===== config.mk =====
export PLATFORM = ihp-sg13g2
export DESIGN_NAME = sram_fifo_ctrl
export DESIGN_NICKNAME = d
export VERILOG_FILES = /design/src/rtl/sram_fifo_pkg.sv /design/src/rtl/sram_fifo_out_buf.sv /design/src/rtl/sram_fifo_ctrl.sv
export SDC_FILE = /design/constraint.sdc
export NUM_CORES = 1
export LEC_CHECK = 0
export BUFFER_PORTS_ARGS = -buffer_cell sg13g2_buf_2
export CAP_MARGIN = 0
export CORE_AREA = 20 20 100 103
export CTS_CLUSTER_SIZE = 4
export DETAILED_ROUTE_END_ITERATION = 8
export DIE_AREA = 0 0 120 123
export PLACE_DENSITY = 0.82
export SKIP_CTS_REPAIR_TIMING = 1
export SYNTH_ARGS = -nofsm -noshare
export SYNTH_HDL_FRONTEND = slang
export SYNTH_SLANG_ARGS = --single-unit

===== constraint.sdc =====
create_clock -name clk -period 2.4 [get_ports clk]
set_clock_uncertainty 0.1 [all_clocks]
set_input_delay 0.24 -clock clk [delete_from_list [all_inputs] [get_ports clk]]
set_output_delay 0.24 -clock clk [all_outputs]
set_load 0.005 [all_outputs]

===== src/rtl/sram_fifo_pkg.sv =====
// Shared sizing for the SRAM-backed stream FIFO and its prefetch output queue.
package sram_fifo_pkg;

    localparam int WIDTH_DEF = 8;
    localparam int DEPTH_DEF = 16;

    function automatic int ptr_width(input int depth);
        return $clog2(depth);
    endfunction

    localparam int PTR_W     = ptr_width(DEPTH_DEF);
    localparam int CNT_W     = PTR_W + 2;
    // Prefetch queue capacity; the FIFO holds DEPTH + BUF_DEPTH words in total.
    localparam int BUF_DEPTH = 2;

endpackage


===== src/rtl/sram_fifo_out_buf.sv =====
// Two-entry in-order output queue fed by SRAM read returns; its head drives m_data.
module sram_fifo_out_buf
    import sram_fifo_pkg::*;
#(
    parameter int WIDTH = WIDTH_DEF,
    parameter int CB    = $clog2(BUF_DEPTH + 1)
) (
    input  logic             clk,
    input  logic             rst,
    input  logic             cap,
    input  logic [WIDTH-1:0] cap_data,
    input  logic             m_ready,
    output logic             m_valid,
    output logic [WIDTH-1:0] m_data,
    output logic [CB-1:0]    buf_cnt
);

    logic [WIDTH-1:0] head;
    logic [WIDTH-1:0] tail;
    logic             pop;

    assign m_valid = (buf_cnt != '0);
    assign pop     = m_valid && m_ready;
    assign m_data  = head;

    always_ff @(posedge clk or posedge rst) begin
        if (rst) begin
            head    <= '0;
            tail    <= '0;
            buf_cnt <= '0;
        end else begin
            case ({cap, pop})
                2'b10: begin
                    if (buf_cnt == '0) head <= cap_data;
                    else               tail <= cap_data;
                    buf_cnt <= buf_cnt + CB'(1);
                end
                2'b01: begin
                    head    <= tail;
                    buf_cnt <= buf_cnt - CB'(1);
                end
                2'b11: begin
                    // Head leaves while a word arrives: it lands behind whatever remains.
                    if (buf_cnt == CB'(1)) begin
                        head <= cap_data;
                    end else begin
                        head <= tail;
                        tail <= cap_data;
                    end
                end
                default: ;
            endcase
        end
    end

endmodule


===== src/rtl/sram_fifo_ctrl.sv =====
// Stream FIFO controller for a 1r1w SRAM with one-cycle read latency, hidden by a prefetch queue.
module sram_fifo_ctrl
    import sram_fifo_pkg::*;
#(
    parameter int WIDTH = WIDTH_DEF,
    parameter int DEPTH = DEPTH_DEF
) (
    input  logic                       clk,
    input  logic                       rst,
    input  logic                       s_valid,
    output logic                       s_ready,
    input  logic [WIDTH-1:0]           s_data,
    output logic                       m_valid,
    input  logic                       m_ready,
    output logic [WIDTH-1:0]           m_data,
    output logic [$clog2(DEPTH)+1:0]   count,
    output logic                       mem_wen,
    output logic [WIDTH-1:0]           mem_wdata,
    output logic [$clog2(DEPTH)-1:0]   mem_write_pointer,
    output logic                       mem_ren,
    output logic [$clog2(DEPTH)-1:0]   mem_read_pointer,
    input  logic [WIDTH-1:0]           mem_rdata
);

    localparam int AW = $clog2(DEPTH);
    localparam int CW = AW + 2;
    localparam int BW = $clog2(BUF_DEPTH + 1);
    localparam logic [AW:0] DEPTH_V = (AW + 1)'(DEPTH);

    logic [AW:0]   wr_ptr;
    logic [AW:0]   rd_ptr;
    logic [AW:0]   occ;
    logic          inflight;
    logic          push;
    logic          pop;
    logic          issue;
    logic [BW-1:0] buf_cnt;
    logic [BW:0]   pending;

    assign occ     = wr_ptr - rd_ptr;
    assign s_ready = !rst && (occ < DEPTH_V);
    assign push    = s_valid && s_ready;

    assign mem_wen           = push;
    assign mem_wdata         = s_data;
    assign mem_write_pointer = wr_ptr[AW-1:0];

    // Keep queued + in-flight words within the queue's capacity after this cycle's pop.
    assign pop     = m_valid && m_ready;
    assign pending = {1'b0, buf_cnt} + {{BW{1'b0}}, inflight} - {{BW{1'b0}}, pop};
    assign issue   = (occ != '0) && (pending < (BW + 1)'(BUF_DEPTH));

    assign mem_ren          = issue;
    assign mem_read_pointer = rd_ptr[AW-1:0];

    always_ff @(posedge clk or posedge rst) begin
        if (rst) begin
            wr_ptr   <= '0;
            rd_ptr   <= '0;
            inflight <= 1'b0;
        end else begin
            if (push)  wr_ptr <= wr_ptr + (AW + 1)'(1);
            if (issue) rd_ptr <= rd_ptr + (AW + 1)'(1);
            inflight <= issue;
        end
    end

    sram_fifo_out_buf #(
        .WIDTH (WIDTH),
        .CB    (BW)
    ) u_out_buf (
        .clk      (clk),
        .rst      (rst),
        .cap      (inflight),
        .cap_data (mem_rdata),
        .m_ready  (m_ready),
        .m_valid  (m_valid),
        .m_data   (m_data),
        .buf_cnt  (buf_cnt)
    );

    assign count = CW'(occ) + CW'(inflight) + CW'(buf_cnt);

    // Invariants the prefetch/push gating relies on.
    a_occ_bound: assert property (@(posedge clk) disable iff (rst) occ <= DEPTH_V);
    a_no_buf_overflow: assert property (@(posedge clk) disable iff (rst)
        !(inflight && (buf_cnt == BW'(BUF_DEPTH)) && !pop));
    a_no_rw_collision: assert property (@(posedge clk) disable iff (rst)
        !(mem_wen && mem_ren && (mem_write_pointer == mem_read_pointer)));

endmodule


==> qor_table.md, run 1 <==
| Item | Reported | Unit |
| --- | --- | --- |
| Run status | complete, no violations | - |
| Area delta synth->final | 9.10 | % |
| Amount of wire on Metal3 after detailed routing | 2.42 | mm |
| Per-cell via count in the routed design | 5.82 | - |
| Sequential-to-total area share from yosys stat | 41.4 | % |
| Kind of critical path | reg2out | - |
| First-pass GRT wire length | 9.14 | mm |
| Instance count of the mapped netlist | 206 | - |
| Metal4 wire length | 80 | um |
| PnR worst setup slack | 391 | ps |
| Estimated wirelength of the detail-placed design | 4.67 | mm |
| Overall fraction of global-route tracks in use | 5.77 | % |
| Number of nets still failing antenna checks after routing | 0 | - |
| TritonCTS buffer count | 9 | - |
| Worst slack after detailed placement | 626 | ps |
| Global route overflow | 0 | - |
| Worst Setup Start Kind | flop | - |
| Post-route DRC violation count | 0 | - |
| Count of endpoints failing setup in the final report | 0 | - |
| Setup repair after global routing missed its margin | false | - |
| Required time at the worst-slack endpoint | 2060 | ps |
| Crit share post-route | 83.7 | % |
| Number of nets produced by synthesis | 226 | - |
| Number of max-fanout violations in the final report | 0 | - |
| Unique masters post-synth | 31 | - |
| Fraction of final layout cells with drive strength greater than 1 | 22.5 | % |
| Count of pins on the block boundary | 54 | - |
| CTS HTree Levels | 3 | - |
| Die Outline Area | 0.0148 | mm2 |
| Clock Pin Slew Worst Setup and Hold Paths | 40 | ps |
| Number of endpoints with negative hold slack in the final report | 0 | - |
| Mean Syn Cell Area | 16.7 | um2 |
| Seq cells post-synth | 29 | - |
| Clock tree from TritonCTS | done | - |
| Initial core utilization | 54.2 | % |
| Number of iterations in the first detailed-routing pass | 4 | - |
| Average wire length per cell after detail routing | 24.5 | um |
| Worst relative slew slack | 77.1 | % |
| DR vias | 1396 | - |
| Insertion delay of the later-clocked pin in the worst-skew pair | 220 | ps |
| Number of antenna violations at the first check in global routing | 0 | - |
| Site row count | 21 | - |
| Number of tapcells | 0 | - |
| Clock root cell | buf_4 | - |
| Fin Hold WS | 124 | ps |
| Area of the core | 0.00633 | mm2 |
| Horizontal extent of the die | 120 | um |
| Slew of the pin with the lowest slew margin | 575 | ps |
| Count of buffers from port buffering | 37 | - |
| Antenna diode instance count | 0 | - |
| R2r setup slk | 750 | ps |
| Total wire length after detailed routing | 5.87 | mm |
| Hold Crit Class | in2reg | - |
| DR iter-0 viols | 80 | - |
| Achievable clock frequency | 498 | MHz |
| Yosys warnings | 1 | - |
| Slew Limit Fails | 0 | - |
| Number of sinks driven by the clock tree | 29 | - |
| Vias in the first global route | 1452 | - |
| Placer congestion estimate | 0.477 | - |
| Overall die height | 123 | um |
| Fill count | 351 | - |
| Combined area of all synthesized cells | 0.00343 | mm2 |
| Combined area of the multi-input logic cells | 0.00171 | mm2 |
| Maximum number of buffers from clock root to sink | 2 | - |
| Final sum of negative setup slack | 0 | ps |
| Metal2 layer wirelength in the final routing | 3.38 | mm |
| Pin count of the biggest net entering global routing | 9 | - |
| CP Max Fanout | 7 | - |
| Final nets | 259 | - |
| Reported max-cap violation count | 0 | - |
| Area taken by flip-flops and latches | 0.00142 | mm2 |
| CP Data Arrival Time | 1670 | ps |
| Post-layout min period | 2010 | ps |
| Critical path endpoint category | output port | - |
==> cell usage after synthesis <==
| library cell | count | area [um2] |
|---|---|---|
| dfrbpq_1 | 29 | 1420 |
| mux2_1 | 26 | 472 |
| buf_1 | 21 | 152 |
| nor2_1 | 18 | 131 |
| xnor2_1 | 17 | 247 |
| nand2_1 | 12 | 87.1 |
| inv_1 | 11 | 59.9 |
| xor2_1 | 9 | 131 |
| nand3_1 | 7 | 63.5 |
| o21ai_1 | 7 | 63.5 |
| a21oi_1 | 6 | 54.4 |
| nor2b_1 | 6 | 54.4 |
| and2_1 | 5 | 45.4 |
| nand2b_1 | 4 | 36.3 |
| a21o_1 | 3 | 38.1 |
| a21oi_2 | 3 | 43.5 |
| nor3_1 | 3 | 27.2 |
| a221oi_1 | 2 | 29.0 |
| and4_1 | 2 | 29.0 |
| nand3b_1 | 2 | 25.4 |
| nand4_1 | 2 | 21.8 |
| nor3_2 | 2 | 32.7 |
| a22oi_1 | 1 | 10.8 |
| and4_2 | 1 | 16.3 |
| buf_16 | 1 | 45.4 |
| buf_4 | 1 | 14.5 |
| buf_8 | 1 | 23.6 |
| mux2_2 | 1 | 20.0 |
| nor2b_2 | 1 | 12.7 |
| nor4_1 | 1 | 10.9 |
| or3_1 | 1 | 12.7 |
==> layout by cell type (no fill, tap or decap), drive strengths merged <==
cell,n
xnor2,17
a221oi,2
xor2,9
buf,55
nand4,2
nand2b,4
nand2,12
and2,5
nor3,5
or3,1
nand3b,2
nor2,18
a22oi,1
dfrbpq,29
o21ai,7
and4,3
nand3,7
mux2,27
inv,14
nor4,1
nor2b,7
a21o,3
a21oi,9
==> worst max-delay path: stages (launching register included) <==
cell and delay, ps:
dfrbpq_1 260, xnor2_1 280, a21o_1 190, nand2_1 70, or3_1 170, a221oi_1 140
and4_1 170, xnor2_1 90, buf_2 100
==> through the flow <==
stage          area, um2  util, %  std cells
2_1_floorplan       3430        -        206
4_1_cts             3740     59.2        240
5_1_grt             3740     59.2        240
3_3_place_gp        3600     56.9        228
6_report            3740     59.2        240
3_5_place_dp        3600     56.9        228
==> path summary, 6_finish.rpt <==
path                                        to         start  cells after the start
max                                   count[4]     rd_ptr[1]                      8
min                          u_out_buf.tail[5]  mem_rdata[5]                      2
max reg2reg                          wr_ptr[1]     wr_ptr[2]                      7
min reg2reg                          rd_ptr[4]     rd_ptr[4]                      1
max in group asynchronous  u_out_buf.m_data[3]           rst                      4
min in group asynchronous    u_out_buf.tail[0]           rst                      3
==> sequential cells by signal, summed over array words and instances, names as in the netlist <==
signal             cells
u_out_buf.buf_cnt      2
u_out_buf.m_data       8
rd_ptr                 5
inflight               1
wr_ptr                 5
u_out_buf.tail         8
==> area by class of cell <==
class,count,share of cell area [%]
Multi-Input combinational cell,142,45.8
Sequential cell,29,38.0
Timing Repair Buffer,46,10.7
Clock buffer,9,3.49
Inverter,11,1.60
Clock inverter,3,0.436
==> layer usage <==
layer   part of all wire (%)  GRT usage (%)  vias to the layer above
Metal1                     -              -                      764
Metal2                    57           15.7                      615
Metal3                    41           8.16                       17
Metal4                   1.4         0.0314                        0
Metal5                     0              0                        -
==> cells by family after synthesis <==
group	share of synthesized area, %
mux	14.3
buf+inv	8.62
compound gates	6.98
flops	41.4
xor+xnor	11.0
simple gates	17.7
Power of run 1 is not shown: default switching activity piles up to over one toggle a cycle in this logic, so the estimate is an artifact.
==> inputs of run 2 (changes only) <==
--- a/config.mk
+++ b/config.mk
@@ -7,11 +7,11 @@
 export LEC_CHECK = 0
 export BUFFER_PORTS_ARGS = -buffer_cell sg13g2_buf_2
 export CAP_MARGIN = 0
-export CORE_AREA = 20 20 100 103
+export CORE_AREA = 20 20 101 104
 export CTS_CLUSTER_SIZE = 4
 export DETAILED_ROUTE_END_ITERATION = 8
-export DIE_AREA = 0 0 120 123
-export PLACE_DENSITY = 0.82
+export DIE_AREA = 0 0 121 124
+export PLACE_DENSITY = 0.8
 export SKIP_CTS_REPAIR_TIMING = 1
 export SYNTH_ARGS = -nofsm -noshare
 export SYNTH_HDL_FRONTEND = slang
==> constraint.sdc (replaced) <==
create_clock -name clk -period 1.9 [get_ports clk]
set_clock_uncertainty 0.1 [all_clocks]
set_input_delay 0.19 -clock clk [delete_from_list [all_inputs] [get_ports clk]]
set_output_delay 0.19 -clock clk [all_outputs]
set_load 0.005 [all_outputs]
==> qor_table.md, run 2 (same netlist as run 1, synthesis figures left out) <==
| Item | Reported | Unit | Delta |
| --- | --- | --- | --- |
| Post-route cell area | 0.00396 | mm2 | was 0.00374 mm2 |
| Run status | complete, no violations | - | unchanged |
| CP Cell Sequence | xnor2_1, a21o_1, nand2_2, or3_1, a221oi_1, and4_1, xnor2_1, buf_2 | - | was xnor2_1, a21o_1, nand2_1, or3_1, a221oi_1, and4_1, xnor2_1, buf_2 |
| Worst Setup Start Kind | flop | - | unchanged |
| Total wire length after detailed routing | 6.10 | mm | was 5.87 mm |
| Count of buffers from port buffering | 37 | - | unchanged |
| Global route overflow | 0 | - | unchanged |
| Post-layout min period | 1890 | ps |  |
| Metal4 wire length | 123 | um | was 80 um |
| Critical path endpoint category | output port | - | unchanged |
| Number of antenna violations at the first check in global routing | 0 | - | unchanged |
| Number of nets still failing antenna checks after routing | 0 | - | unchanged |
| Number of max-fanout violations in the final report | 0 | - | unchanged |
| Die Outline Area | 0.0150 | mm2 | was 0.0148 mm2 |
| Metal2 Track Usage GR | 13.8 | % | was 15.7% |
| Area of the core | 0.00640 | mm2 | was 0.00633 mm2 |
| CP Data Arrival Time | 1600 | ps | was 1670 ps |
| Overall die height | 124 | um | was 123 um |
| Fraction of Metal4 tracks used by global routing | 0.0618 | % | was 0.0314% |
| Per-cell via count in the routed design | 5.79 | - | was 5.82 |
| Metal3 capacity usage during global routing | 8.76 | % | was 8.16% |
| Initial core utilization | 53.6 | % | was 54.2% |
| Antenna diode instance count | 0 | - | unchanged |
| Pin count of the biggest net entering global routing | 9 | - | unchanged |
| Most repeated library cell on the critical path | xnor2_1 | - | unchanged |
| Clock root cell | buf_4 | - | unchanged |
| Number of tapcells | 0 | - | unchanged |
| Setup repair after global routing missed its margin | true | - | was false |
| Crit share post-route | 99.7 | % |  |
| Average wire length per cell after detail routing | 23.0 | um | was 24.5 um |
| Required time at the worst-slack endpoint | 1610 | ps | was 2060 ps |
| CTS HTree Levels | 3 | - | unchanged |
| Overall fraction of global-route tracks in use | 5.53 | % | was 5.77% |
| Fraction of final layout cells with drive strength greater than 1 | 24.5 | % | was 22.5% |
| Global-route layer with the greatest usage | Metal2 | - | unchanged |
| Kind of critical path | reg2out | - | unchanged |
| Dpl cell area | 0.00361 | mm2 | was 0.00360 mm2 |
| Count of pins on the block boundary | 54 | - | unchanged |
| Site row count | 21 | - | unchanged |
| Number of endpoints with negative hold slack in the final report | 0 | - | unchanged |
| Number of sinks driven by the clock tree | 29 | - | unchanged |
| Achievable clock frequency | 528 | MHz |  |
| Highest cell delay on the worst timing path | 230 | ps | was 280 ps |
| Post-route DRC violation count | 0 | - | unchanged |
| Worst relative slew slack | 89.5 | % | was 77.1% |
| Slew of the pin with the lowest slew margin | 264 | ps | was 575 ps |
| Amount of wire on Metal3 after detailed routing | 2.54 | mm | was 2.42 mm |
| DR iter-0 viols | 47 | - | was 80 |
| Reported max-cap violation count | 0 | - | unchanged |
| Clock Pin Slew Worst Setup and Hold Paths | 40 | ps | about the same |
| Vias in the first global route | 1491 | - | was 1452 |
| Cell with the largest stage delay on the worst path | xnor2_1 | - | unchanged |
| Most frequent standard cell in the layout excluding fill and tap cells | buf_2 | - | unchanged |
| Area delta synth->final | 15.5 | % | was 9.10% |
| First-pass GRT wire length | 9.04 | mm | was 9.14 mm |
| Number of iterations in the first detailed-routing pass | 4 | - | unchanged |
| Insertion delay of the later-clocked pin in the worst-skew pair | 210 | ps | was 220 ps |
| Count of endpoints failing setup in the final report | 0 | - | unchanged |
| Leading cell types in the layout, fill and taps excluded | 40 x buf_2, 31 x buf_1, 26 x mux2_1, 26 x dfrbpq_1 | - | was 37 x buf_2, 29 x dfrbpq_1, 26 x mux2_1 |
| Placer congestion estimate | 0.484 | - | was 0.477 |
| Cell class contributing the biggest share of worst-path delay | simple AND/OR/NAND/NOR gates | - | unchanged |
| Maximum number of buffers from clock root to sink | 2 | - | unchanged |
| TritonCTS buffer count | 9 | - | unchanged |
| Horizontal extent of the die | 121 | um | was 120 um |
| Hold Crit Class | in2reg | - | unchanged |
| Metal2 layer wirelength in the final routing | 3.44 | mm | was 3.38 mm |
| Slew Limit Fails | 0 | - | unchanged |
| CP Max Fanout | 7 | - | unchanged |
| Worst Path Buf+Inv | 1 | - | unchanged |
| Estimated wirelength of the detail-placed design | 4.57 | mm | was 4.67 mm |
| DR vias | 1535 | - | was 1396 |
| Final sum of negative setup slack | 0 | ps | unchanged |
| Final nets | 284 | - | was 259 |
| Util after Layout | 61.9 | % | was 59.2% |
| Clock tree from TritonCTS | done | - | unchanged |
-- run 2: per-layer routing --
layer	share of wire, %	up-vias
Metal3	42	34
Metal4	2.0	0
Metal5	0	-
Metal2	56	687
Metal1	-	814
-- run 2: worst paths after layout --
path	from	end	slack [ps]	cells past startpoint
setup / recovery	wr_ptr[1]	count[4]	6	8
hold / removal	mem_rdata[0]	u_out_buf.tail[0]	70	2
setup reg to reg	rd_ptr[1]	wr_ptr[4]	160	11
hold reg to reg	u_out_buf.m_data[0]	u_out_buf.m_data[0]	220	1
max in group asynchronous	rst	u_out_buf.m_data[6]	1070	4
min in group asynchronous	rst	rd_ptr[3]	170	2
-- run 2: through the flow --
stage | instances | hold WS (ps) | worst slack (ps)
floorplan | 206 | 182 | 407
global route | 265 | 60.6 | -105
finish | 265 | 72.2 | 6.32
detailed placement | 230 | 204 | 168
global placement | 230 | 197 | 234
CTS | 242 | 65.9 | -74.2
-- run 2: area by class of cell --
class | count | area [um2]
fill | 336 | 2440
multi-input combinational | 142 | 1740
sequential | 29 | 1430
timing repair buffer | 71 | 588
clock buffer | 9 | 131
inverter | 11 | 59.9
clock inverter | 3 | 16.3
Power of run 2 is left out for the same reason.
==> inputs of run 3 (changes only) <==
--- a/config.mk
+++ b/config.mk
@@ -5,12 +5,13 @@
 export SDC_FILE = /design/constraint.sdc
 export NUM_CORES = 1
 export LEC_CHECK = 0
+export ABC_AREA = 1
 export BUFFER_PORTS_ARGS = -buffer_cell sg13g2_buf_2
 export CAP_MARGIN = 0
-export CORE_AREA = 20 20 101 104
+export CORE_AREA = 20 20 99 102
 export CTS_CLUSTER_SIZE = 4
 export DETAILED_ROUTE_END_ITERATION = 8
-export DIE_AREA = 0 0 121 124
+export DIE_AREA = 0 0 119 122
 export PLACE_DENSITY = 0.8
 export SKIP_CTS_REPAIR_TIMING = 1
 export SYNTH_ARGS = -nofsm -noshare
==> constraint.sdc (replaced) <==
create_clock -name clk -period 1.9 [get_ports clk]
set_clock_uncertainty 0.1 [all_clocks]
set_input_delay 0.475 -clock clk [delete_from_list [all_inputs] [get_ports clk]]
set_output_delay 0.475 -clock clk [all_outputs]
set_load 0.005 [all_outputs]
==> qor_table.md, run 3 <==
| Item | Reported | Unit | Delta |
| --- | --- | --- | --- |
| Run status | complete, but fails checks | - | was complete, no violations |
| Failing checks | negative setup slack | - |  |
| Slew of the pin with the lowest slew margin | 368 | ps | was 264 ps |
| Post-route cell area | 0.00378 | mm2 | was 0.00396 mm2 |
| Estimated wirelength of the detail-placed design | 4.68 | mm | was 4.57 mm |
| CP Data Arrival Time | 1360 | ps | was 1600 ps |
| Placer congestion estimate | 0.506 | - | was 0.484 |
| First-pass GRT wire length | 9.36 | mm | was 9.04 mm |
| Combined area of all synthesized cells | 0.00320 | mm2 | was 0.00343 mm2 |
| Cell taking the most area after synthesis | dfrbpq_1 | - | unchanged |
| TritonCTS buffer count | 9 | - | unchanged |
| DR iter-0 viols | 45 | - | was 47 |
| Number of iterations in the first detailed-routing pass | 4 | - | unchanged |
| Pin count of the biggest net entering global routing | 9 | - | unchanged |
| Overall die height | 122 | um | was 124 um |
| Clock Pin Slew Worst Setup and Hold Paths | 40 | ps | about the same |
| Achievable clock frequency | 518 | MHz | was 528 MHz |
| Initial core utilization | 53.8 | % | was 53.6% |
| Crit share post-route | 102 | % | was 99.7% |
| Average wire length per cell after detail routing | 20.7 | um | was 23.0 um |
| Most frequent standard cell in the layout excluding fill and tap cells | buf_2 | - | unchanged |
| Vias in the first global route | 1524 | - | was 1491 |
| Antenna diode instance count | 0 | - | unchanged |
| Worst Setup Start Kind | flop | - | unchanged |
| Slew Limit Fails | 0 | - | unchanged |
| Die Outline Area | 0.0145 | mm2 | was 0.0150 mm2 |
| Overall fraction of global-route tracks in use | 6.10 | % | was 5.53% |
| Reported max-cap violation count | 0 | - | unchanged |
| Post-layout min period | 1930 | ps | was 1890 ps |
| Number of max-fanout violations in the final report | 0 | - | unchanged |
| Area taken by flip-flops and latches | 0.00143 | mm2 | about the same |
| Clock tree from TritonCTS | done | - | unchanged |
| Kind of critical path | reg2out | - | unchanged |
| Metal4 wire length | 118 | um | was 123 um |
| Mean Syn Cell Area | 13.4 | um2 | was 16.7 um2 |
| CP Cell Sequence | buf_8, inv_8, nor2_2, o21ai_1, buf_1, xor2_1, nor2_1, nor2b_1, nand2_2, nand2_2, inv_2, buf_2 | - | was xnor2_1, a21o_1, nand2_2, or3_1, a221oi_1, and4_1, xnor2_1, buf_2 |
| Insertion delay of the later-clocked pin in the worst-skew pair | 220 | ps | was 210 ps |
| Leading cell types in the layout, fill and taps excluded | 39 x buf_2, 35 x inv_1, 34 x nor2_1 | - | was 40 x buf_2, 31 x buf_1, 26 x mux2_1, 26 x dfrbpq_1 |
| Hold Crit Class | reg2reg | - | was in2reg |
| Global route overflow | 0 | - | unchanged |
| Per-cell via count in the routed design | 5.26 | - | was 5.79 |
| Number of endpoints with negative hold slack in the final report | 0 | - | unchanged |
| Critical path endpoint category | output port | - | unchanged |
| Metal2 layer wirelength in the final routing | 3.49 | mm | was 3.44 mm |
| Yosys warnings | 1 | - | unchanged |
| DR vias | 1551 | - | was 1535 |
| Worst slack after detailed placement | 106 | ps | was 168 ps |
| Instance count of the mapped netlist | 240 | - | was 206 |
| Amount of wire on Metal3 after detailed routing | 2.51 | mm | was 2.54 mm |
| Cell types with the highest counts after synthesis | 36 x nand2_1, 35 x inv_1, 35 x nor2_1 | - | was 29 x dfrbpq_1, 26 x mux2_1, 21 x buf_1 |
| Dpl cell area | 0.00347 | mm2 | was 0.00361 mm2 |
| CTS HTree Levels | 3 | - | unchanged |
| Clock root cell | buf_4 | - | unchanged |
| Top_reg_cell synth | dfrbpq_1 | - | unchanged |
| Worst relative slew slack | 85.3 | % | was 89.5% |
| Total wire length after detailed routing | 6.12 | mm | was 6.10 mm |
| Count of pins on the block boundary | 54 | - | unchanged |
| Horizontal extent of the die | 119 | um | was 121 um |
| PnR worst setup slack | -31.1 | ps | was 6.32 ps |
| Setup repair after global routing missed its margin | true | - | unchanged |
| Number of sinks driven by the clock tree | 29 | - | unchanged |
| Post-route DRC violation count | 0 | - | unchanged |
| Combined area of the multi-input logic cells | 0.00143 | mm2 | was 0.00174 mm2 |
| Seq cells post-synth | 29 | - | unchanged |
| Worst reg2reg path startpoint | rd_ptr[0] | - | was rd_ptr[1] |
| Fill count | 337 | - | was 336 |
| Cell class contributing the biggest share of worst-path delay | simple AND/OR/NAND/NOR gates | - | unchanged |
| Count of buffers from port buffering | 37 | - | unchanged |
| Worst Path Buf+Inv | 5 | - | was 1 |
| Area of the core | 0.00595 | mm2 | was 0.00640 mm2 |
| Required time at the worst-slack endpoint | 1320 | ps | was 1610 ps |
| Maximum number of buffers from clock root to sink | 2 | - | unchanged |
| CP Max Fanout | 3 | - | was 7 |
| Count of endpoints failing setup in the final report | 2 | - | was 0 |
| Number of tapcells | 0 | - | unchanged |
| Number of antenna violations at the first check in global routing | 0 | - | unchanged |
| Highest cell delay on the worst timing path | 210 | ps | was 230 ps |
| Final nets | 314 | - | was 284 |
| Hold path startpoint | u_out_buf.tail[7] | - | was mem_rdata[0] |
| Highest routed metal layer | Metal4 | - | unchanged |
| Sequential-to-total area share from yosys stat | 44.3 | % | was 41.4% |
| Site row count | 20 | - | was 21 |
| Cell with the most instances after synthesis | nand2_1 | - | was dfrbpq_1 |
| Fraction of final layout cells with drive strength greater than 1 | 26.1 | % | was 24.5% |
| Proportion of netlist area held by the largest area contributor | 44.3 | % | was 41.4% |
| Most repeated library cell on the critical path | nand2_2 | - | was xnor2_1 |
| Leading cell types by total area after synthesis | dfrbpq_1 44%, nand2_1 8.2%, nor2_1 7.9% | - | was dfrbpq_1 41%, mux2_1 14%, xnor2_1 7.2% |
| Origin of the worst setup path | rd_ptr[0] | - | was wr_ptr[1] |
| Number of nets still failing antenna checks after routing | 0 | - | unchanged |
| Cell with the largest stage delay on the worst path | dfrbpq_2 | - | was xnor2_1 |
| Area delta synth->final | 18.1 | % | was 15.5% |
| Number of nets produced by synthesis | 260 | - | was 226 |
| Unique masters post-synth | 22 | - | was 31 |
==> run 3: changes by cell type in the layout (fill, tap and decap cells not counted), sizes merged, moves of 6 or more <==
cell	delta
a21oi	+6
mux2	-27
o21ai	+8
nand2	+30
buf	-6
nor2	+20
xor2	-6
inv	+25
==> run 3: cell type report <==
cell class	instances	area share, %
Inverter	36	5.75
Clock buffer	9	3.45
Sequential cell	29	37.8
Timing Repair Buffer	65	14.8
Multi-Input combinational cell	153	37.8
Clock inverter	3	0.431
==> run 3: metal layers <==
metal | track usage, % | up-vias
Metal1 | - | 865
Metal3 | 8.61 | 26
Metal4 | 0.0342 | 0
Metal5 | 0 | -
Metal2 | 17.0 | 660
==> run 3: cells by family after synthesis <==
family,share of synthesized area [%]
simple gates,27.2
xor+xnor,7.70
buf+inv,11.7
flops,44.3
compound gates,9.00
==> run 3: through the flow <==
step | instances | utilization (%) | setup TNS (ps) | hold WS, ps
2_1_floorplan | 240 | - | 0 | 177
3_3_place_gp | 269 | 58.3 | 0 | 189
3_5_place_dp | 269 | 58.3 | 0 | 197
4_1_cts | 281 | 60.7 | -594 | 207
5_1_grt | 295 | 63.6 | -684 | 224
6_report | 295 | 63.6 | -56.1 | 204
==> run 3: worst paths after layout <==
check,cells past startpoint,end,slack [ps]
max,12,mem_ren,-30
min,2,u_out_buf.tail[7],200
max reg2reg,13,rd_ptr[4],410
min reg2reg,2,u_out_buf.tail[7],200
max in group asynchronous,5,u_out_buf.m_data[0],540
min in group asynchronous,2,wr_ptr[3],440
==> run 3: worst min-delay path, cell delays in order (launching register included) <==
cell and delay (ps):
dfrbpq_1 180, nor2_1 60, a21oi_1 30
Power of run 3 is left out for the same reason.
